`src/rtl/vga_sync_rx.sv`:
```
// Receive-side VGA timing decoder: recovers pixel position from hsync/vsync,
// validates line/frame lengths, and produces lock and display-enable.
module vga_sync_rx #(
   parameter int unsigned H_TOTAL     = 800,
   parameter int unsigned V_TOTAL     = 525,
   parameter int unsigned H_ACT_START = 144,
   parameter int unsigned H_ACT_LEN   = 640,
   parameter int unsigned V_ACT_START = 35,
   parameter int unsigned V_ACT_LEN   = 480,
   parameter int unsigned LOCK_FRAMES = 2,
   parameter int unsigned CNT_BIT     = 10
) (
   input  logic               clk,
   input  logic               i_sclr,
   input  logic               i_px_clk,
   input  logic               i_vga_hsync,
   input  logic               i_vga_vsync,
   output logic [CNT_BIT-1:0] o_x,
   output logic [CNT_BIT-1:0] o_y,
   output logic               o_de,
   output logic               o_frame_start,
   output logic               o_locked,
   output logic               o_err
);

   localparam int unsigned GOOD_W = $clog2(LOCK_FRAMES + 1);

   localparam logic [CNT_BIT-1:0] H_MAX  = CNT_BIT'(H_TOTAL);
   localparam logic [CNT_BIT-1:0] H_LAST = CNT_BIT'(H_TOTAL - 1);
   localparam logic [CNT_BIT-1:0] V_MAX  = CNT_BIT'(V_TOTAL);
   localparam logic [CNT_BIT-1:0] V_LAST = CNT_BIT'(V_TOTAL - 1);
   localparam logic [CNT_BIT-1:0] H_AS   = CNT_BIT'(H_ACT_START);
   localparam logic [CNT_BIT-1:0] H_AE   = CNT_BIT'(H_ACT_START + H_ACT_LEN);
   localparam logic [CNT_BIT-1:0] V_AS   = CNT_BIT'(V_ACT_START);
   localparam logic [CNT_BIT-1:0] V_AE   = CNT_BIT'(V_ACT_START + V_ACT_LEN);
   localparam logic [GOOD_W-1:0]  GOOD_LAST = GOOD_W'(LOCK_FRAMES - 1);

   typedef enum logic [1:0] {SEEK, CHECK, LOCKED} state_t;

   state_t              state, state_next;
   logic [GOOD_W-1:0]   good_cnt, good_next;
   logic                hs_prev, vs_prev;
   logic [CNT_BIT-1:0]  h_cnt, v_cnt, h_next, v_next;
   logic                h_rise, v_rise, viol, err_next, de_next;

   assign h_rise = i_vga_hsync & ~hs_prev;
   assign v_rise = i_vga_vsync & ~vs_prev;

   always_comb begin
      h_next = h_cnt;
      v_next = v_cnt;
      if (h_rise)
         h_next = '0;
      else if (h_cnt != H_MAX)
         h_next = h_cnt + 1'b1;
      if (v_rise)
         v_next = '0;
      else if (h_rise && (v_cnt != V_MAX))
         v_next = v_cnt + 1'b1;
   end

   // Early line/frame ends are caught at the sync edge; missing syncs are
   // caught once, on the step where the counter reaches its total.
   assign viol = ( h_rise && (h_cnt != H_LAST))
              || (!h_rise && (h_cnt == H_LAST))
              || ( v_rise && (v_cnt != V_LAST))
              || (!v_rise && h_rise && (v_cnt == V_LAST));

   always_comb begin
      state_next = state;
      good_next  = good_cnt;
      err_next   = 1'b0;
      if (i_px_clk) begin
         case (state)
            SEEK: begin
               if (v_rise) begin
                  state_next = CHECK;
                  good_next  = '0;
               end
            end
            CHECK, LOCKED: begin
               if (viol) begin
                  err_next  = 1'b1;
                  good_next = '0;
                  // A failing vsync edge is still a valid frame start.
                  state_next = v_rise ? CHECK : SEEK;
               end else if (v_rise && (state == CHECK)) begin
                  if (good_cnt == GOOD_LAST)
                     state_next = LOCKED;
                  else
                     good_next = good_cnt + 1'b1;
               end
            end
            default: state_next = SEEK;
         endcase
      end
   end

   assign de_next = (state_next == LOCKED)
                 && (h_next >= H_AS) && (h_next < H_AE)
                 && (v_next >= V_AS) && (v_next < V_AE);

   always_ff @(posedge clk or posedge i_sclr) begin
      if (i_sclr) begin
         state    <= SEEK;
         good_cnt <= '0;
         o_locked <= 1'b0;
      end else begin
         state    <= state_next;
         good_cnt <= good_next;
         o_locked <= (state_next == LOCKED);
      end
   end

   always_ff @(posedge clk or posedge i_sclr) begin
      if (i_sclr) begin
         hs_prev       <= 1'b0;
         vs_prev       <= 1'b0;
         h_cnt         <= '0;
         v_cnt         <= '0;
         o_de          <= 1'b0;
         o_x           <= '0;
         o_y           <= '0;
         o_err         <= 1'b0;
         o_frame_start <= 1'b0;
      end else begin
         o_err         <= err_next;
         o_frame_start <= i_px_clk & v_rise;
         if (i_px_clk) begin
            hs_prev <= i_vga_hsync;
            vs_prev <= i_vga_vsync;
            h_cnt   <= h_next;
            v_cnt   <= v_next;
            o_de    <= de_next;
            o_x     <= de_next ? (h_next - H_AS) : '0;
            o_y     <= de_next ? (v_next - V_AS) : '0;
         end
      end
   end

endmodule

```
`config.mk`:
```
export PLATFORM = ihp-sg13g2
export DESIGN_NAME = vga_sync_rx
export DESIGN_NICKNAME = d
export VERILOG_FILES = /design/src/rtl/vga_sync_rx.sv
export SDC_FILE = /design/constraint.sdc
export NUM_CORES = 1
export LEC_CHECK = 0
export ABC_AREA = 0
export BUFFER_PORTS_ARGS = -buffer_cell sg13g2_buf_2
export CAP_MARGIN = 20
export CORE_ASPECT_RATIO = 1.5
export CORE_MARGIN = 20
export CORE_UTILIZATION = 30
export DETAILED_ROUTE_END_ITERATION = 12
export PLACE_DENSITY = 0.47
export REMOVE_ABC_BUFFERS = 1
export SETUP_SLACK_MARGIN = 0.4
export SYNTH_ARGS = -nofsm -noshare
export SYNTH_HDL_FRONTEND = slang
export SYNTH_SLANG_ARGS = --single-unit
```
`constraint.sdc`:
```
create_clock -name clk -period 2 [get_ports clk]
set_input_delay 0.1 -clock clk [delete_from_list [all_inputs] [get_ports clk]]
set_output_delay 0.1 -clock clk [all_outputs]
set_load 0.05 [all_outputs]
```
==> results.json <==
{
  "final_hold_viol_count": 0,
  "remaining_drc_errors": 0,
  "fin_skew_ns": 0.004731,
  "ios": 29,
  "dieArea_mm2": 0.03149,
  "port_buffers": 27,
  "power_leakage_nw": 741.2,
  "cts_tree": "built",
  "avgSynthCellArea_um2": 14.82,
  "antenna_cells": 0,
  "yosysSeqAreaShare_pct": 42.75,
  "cpMostUsedCell": "a221oi_1",
  "drive_above_1_share_pct": 13.12,
  "drv_slew": 0,
  "start_util_pct": 31.02,
  "synth_area_leaders": "dfrbpq_1, a21o_1, o21ai_1",
  "clock_latency_ns": 0.18,
  "power_frac_seq_pct": 59.6,
  "grt_max_degree": 9,
  "grt_pass1_vias": 2838,
  "clock_sinks": 49,
  "end_kind": "flip-flop",
  "synth_top_area_cell": "dfrbpq_1",
  "fillers": 1229,
  "cts_htree_levels": 3,
  "area_growth_pct": 15.12,
  "synth_seq_cells": 49,
  "die_x_um": 151.7,
  "grt_usage_pct": 5.485,
  "intPower_mw": 1.923,
  "p_sw_uw": 554.3,
  "wl_um": 12600,
  "setup_viol": 0,
  "antenna_found_initial": 0,
  "ir_worst_vdd_v": 0.004182,
  "setup_tns_ns": 0,
  "p_per_area_mw_per_mm2": 383.4,
  "yosysUniqueCellTypes": 33,
  "post_dp_cell_area_mm2": 0.005958,
  "seqCellArea_mm2": 0.002417,
  "mostFrequentLayoutCells": "buf_1, o21ai_1, dfrbpq_1",
  "fp.dieH_um": 207.6,
  "synthCells": 379,
  "fmax_ghz": 0.6575,
  "switching_share_pct": 22.36,
  "yosysWarnings": 1,
  "synth_area_mm2": 0.005616,
  "core_area_mm2": 0.01810,
  "cp-start-kind": "flip-flop",
  "cap_violations": 0,
  "drv_fanout": 0,
  "rsz0062_at_grt": "yes",
  "layout_min_cycle_time_ns": 1.521,
  "cp_max_fo": 8,
  "crit_required_ns": 2.06,
  "crit_arrival_ns": 1.58,
  "whs_ns": 0.1355,
  "num_vias": 3008,
  "clkPwrFrac_pct": 24.4,
  "dpl.hpwl_um": 9349,
  "cts_hold_buf": 0,
  "grt_pass1_wl_um": 19120,
  "cts-buffers-inserted": 9,
  "p_comb_share_pct": 15.9,
  "wl_per_cell_um": 27.09,
  "via_per_inst": 6.469,
  "grt-ovfl-total": 0,
  "tightestPinTransition_ns": 0.3085,
  "drt_first_pass_iters": 4,
  "path_clk_slew_ns": 0.03,
  "synth_top_cell_area_share_pct": 42.75,
  "nNetsFinal": 465,
  "multi_input_area_mm2": 0.002905,
  "path_cells": "and2_1 -> and3_1 -> a221oi_1 -> o21ai_1 -> a221oi_1 -> buf_2 -> buf_4 -> a21o_1",
  "rows": 43,
  "max_slew_margin_pct": 87.69,
  "slowest_stage": "a221oi_1",
  "final_area_mm2": 0.006465,
  "final_antenna_net_count": 0,
  "cts_buffer_depth": 2,
  "tapCellCount": 0,
  "min_path_type": "input pin to flip-flop",
  "status": "finished clean",
  "crit_family": "compound AO/OA/AOI/OAI gates",
  "drt_iter0_drc": 196,
  "crit_type": "flip-flop to flip-flop",
  "routabilityCongestion": 0.4863,
  "cp_num_buf_inv": 2,
  "final_common_cell": "buf_1",
  "timing.final.crit_share_pct": 76.04,
  "max_stage_delay_ns": 0.23,
  "cts-root-buf": "buf_8"
}
## power by group through the flow
stage                     registers, mW  logic [mW]  clock network (mW)
after floorplan                    1.49       0.222                   0
after global placement             1.49       0.340                   0
after detailed placement           1.49       0.338                   0
after CTS                          1.48       0.345               0.631
after global routing               1.48       0.441               0.669
final                              1.48       0.394               0.606
## cell type report
type	count	share of cell area (%)
multi-input cells	284	44.93
clock buffers	9	3.284
repair buffers	100	12.43
flip-flops and latches	49	37.38
inverters	15	1.263
clock inverters	7	0.5894
tie cells	1	0.1123
## synth_stat cells (all sizes together)
library cell and number:
and4 4, nand3 19, mux2 6, a21oi 23, inv 15, nor2 24
or2 5, o21ai 42, a221oi 3, tielo 1, nand3b 4, a22oi 5
nor4 9, and3 6, nor2b 24, or4 1, and2 8, buf 30
a21o 30, nor3 23, nand2 21, nand2b 7, dfrbpq 49, xor2 4
nand4 4, xnor2 9, or3 3
## cell families after synthesis
logic type | Yosys count | share of synthesized area [%]
other cells | 1 | 0.1292
flops | 49 | 42.75
compound gates | 103 | 19.03
simple gates | 162 | 26.69
mux | 6 | 1.971
xor+xnor | 13 | 3.360
buf+inv | 45 | 6.075
## what timing repair did
action | CTS | global route
gates cloned | 0 | 0
setup buffers | 8 | 16
pin swaps | 7 | 7
gates resized for setup | 9 | 14
setup endpoints to repair | 18 | 20
## worst paths after layout
path | startpoint | to | slack, ns | depth (start not counted)
worst min register to register | o_y[7]$_DFFE_PP0P_ | o_y[7]$_DFFE_PP0P_ | 0.29 | 2
worst max register to register | v_cnt[0]$_DFFE_PP0P_ | o_x[4]$_DFFE_PP0P_ | 0.48 | 8
min in group asynchronous | i_sclr | h_cnt[3]$_DFFE_PP0P_ | 0.28 | 2
worst min-delay path | i_vga_vsync | vs_prev$_DFFE_PP0P_ | 0.14 | 2
max in group asynchronous | i_sclr | o_y[8]$_DFFE_PP0P_ | 1.13 | 4
worst max-delay path | v_cnt[0]$_DFFE_PP0P_ | o_x[4]$_DFFE_PP0P_ | 0.48 | 8
## flip-flops by register name, indices dropped and copies added (netlist names)
name and count:
h_cnt 10, o_x 10, v_cnt 10, o_y 9
good_cnt 2, state 2, hs_prev 1, o_de 1
o_err 1, o_frame_start 1, o_locked 1, vs_prev 1
## routing by layer
layer / vias to the layer above / global-route usage [%] / wire, um
Metal1: 1535 / - / -
Metal2: 1399 / 15.58 / 7406
Metal3: 69 / 7.400 / 4784
Metal4: 5 / 0.1193 / 379
Metal5: - / 0 / 27
## through the flow
step                      util, %  cells  total power, mW  setup slack [ns]
final                       35.72    465            2.478            0.4791
after global placement      32.92    425            1.830            0.2060
after floorplan                 -    349            1.715           -0.1900
after detailed placement    32.92    425            1.829            0.1468
after global routing        35.72    465            2.594            0.3802
after CTS                   34.81    449            2.455            0.4007
Power figures use the tool's default switching activity.
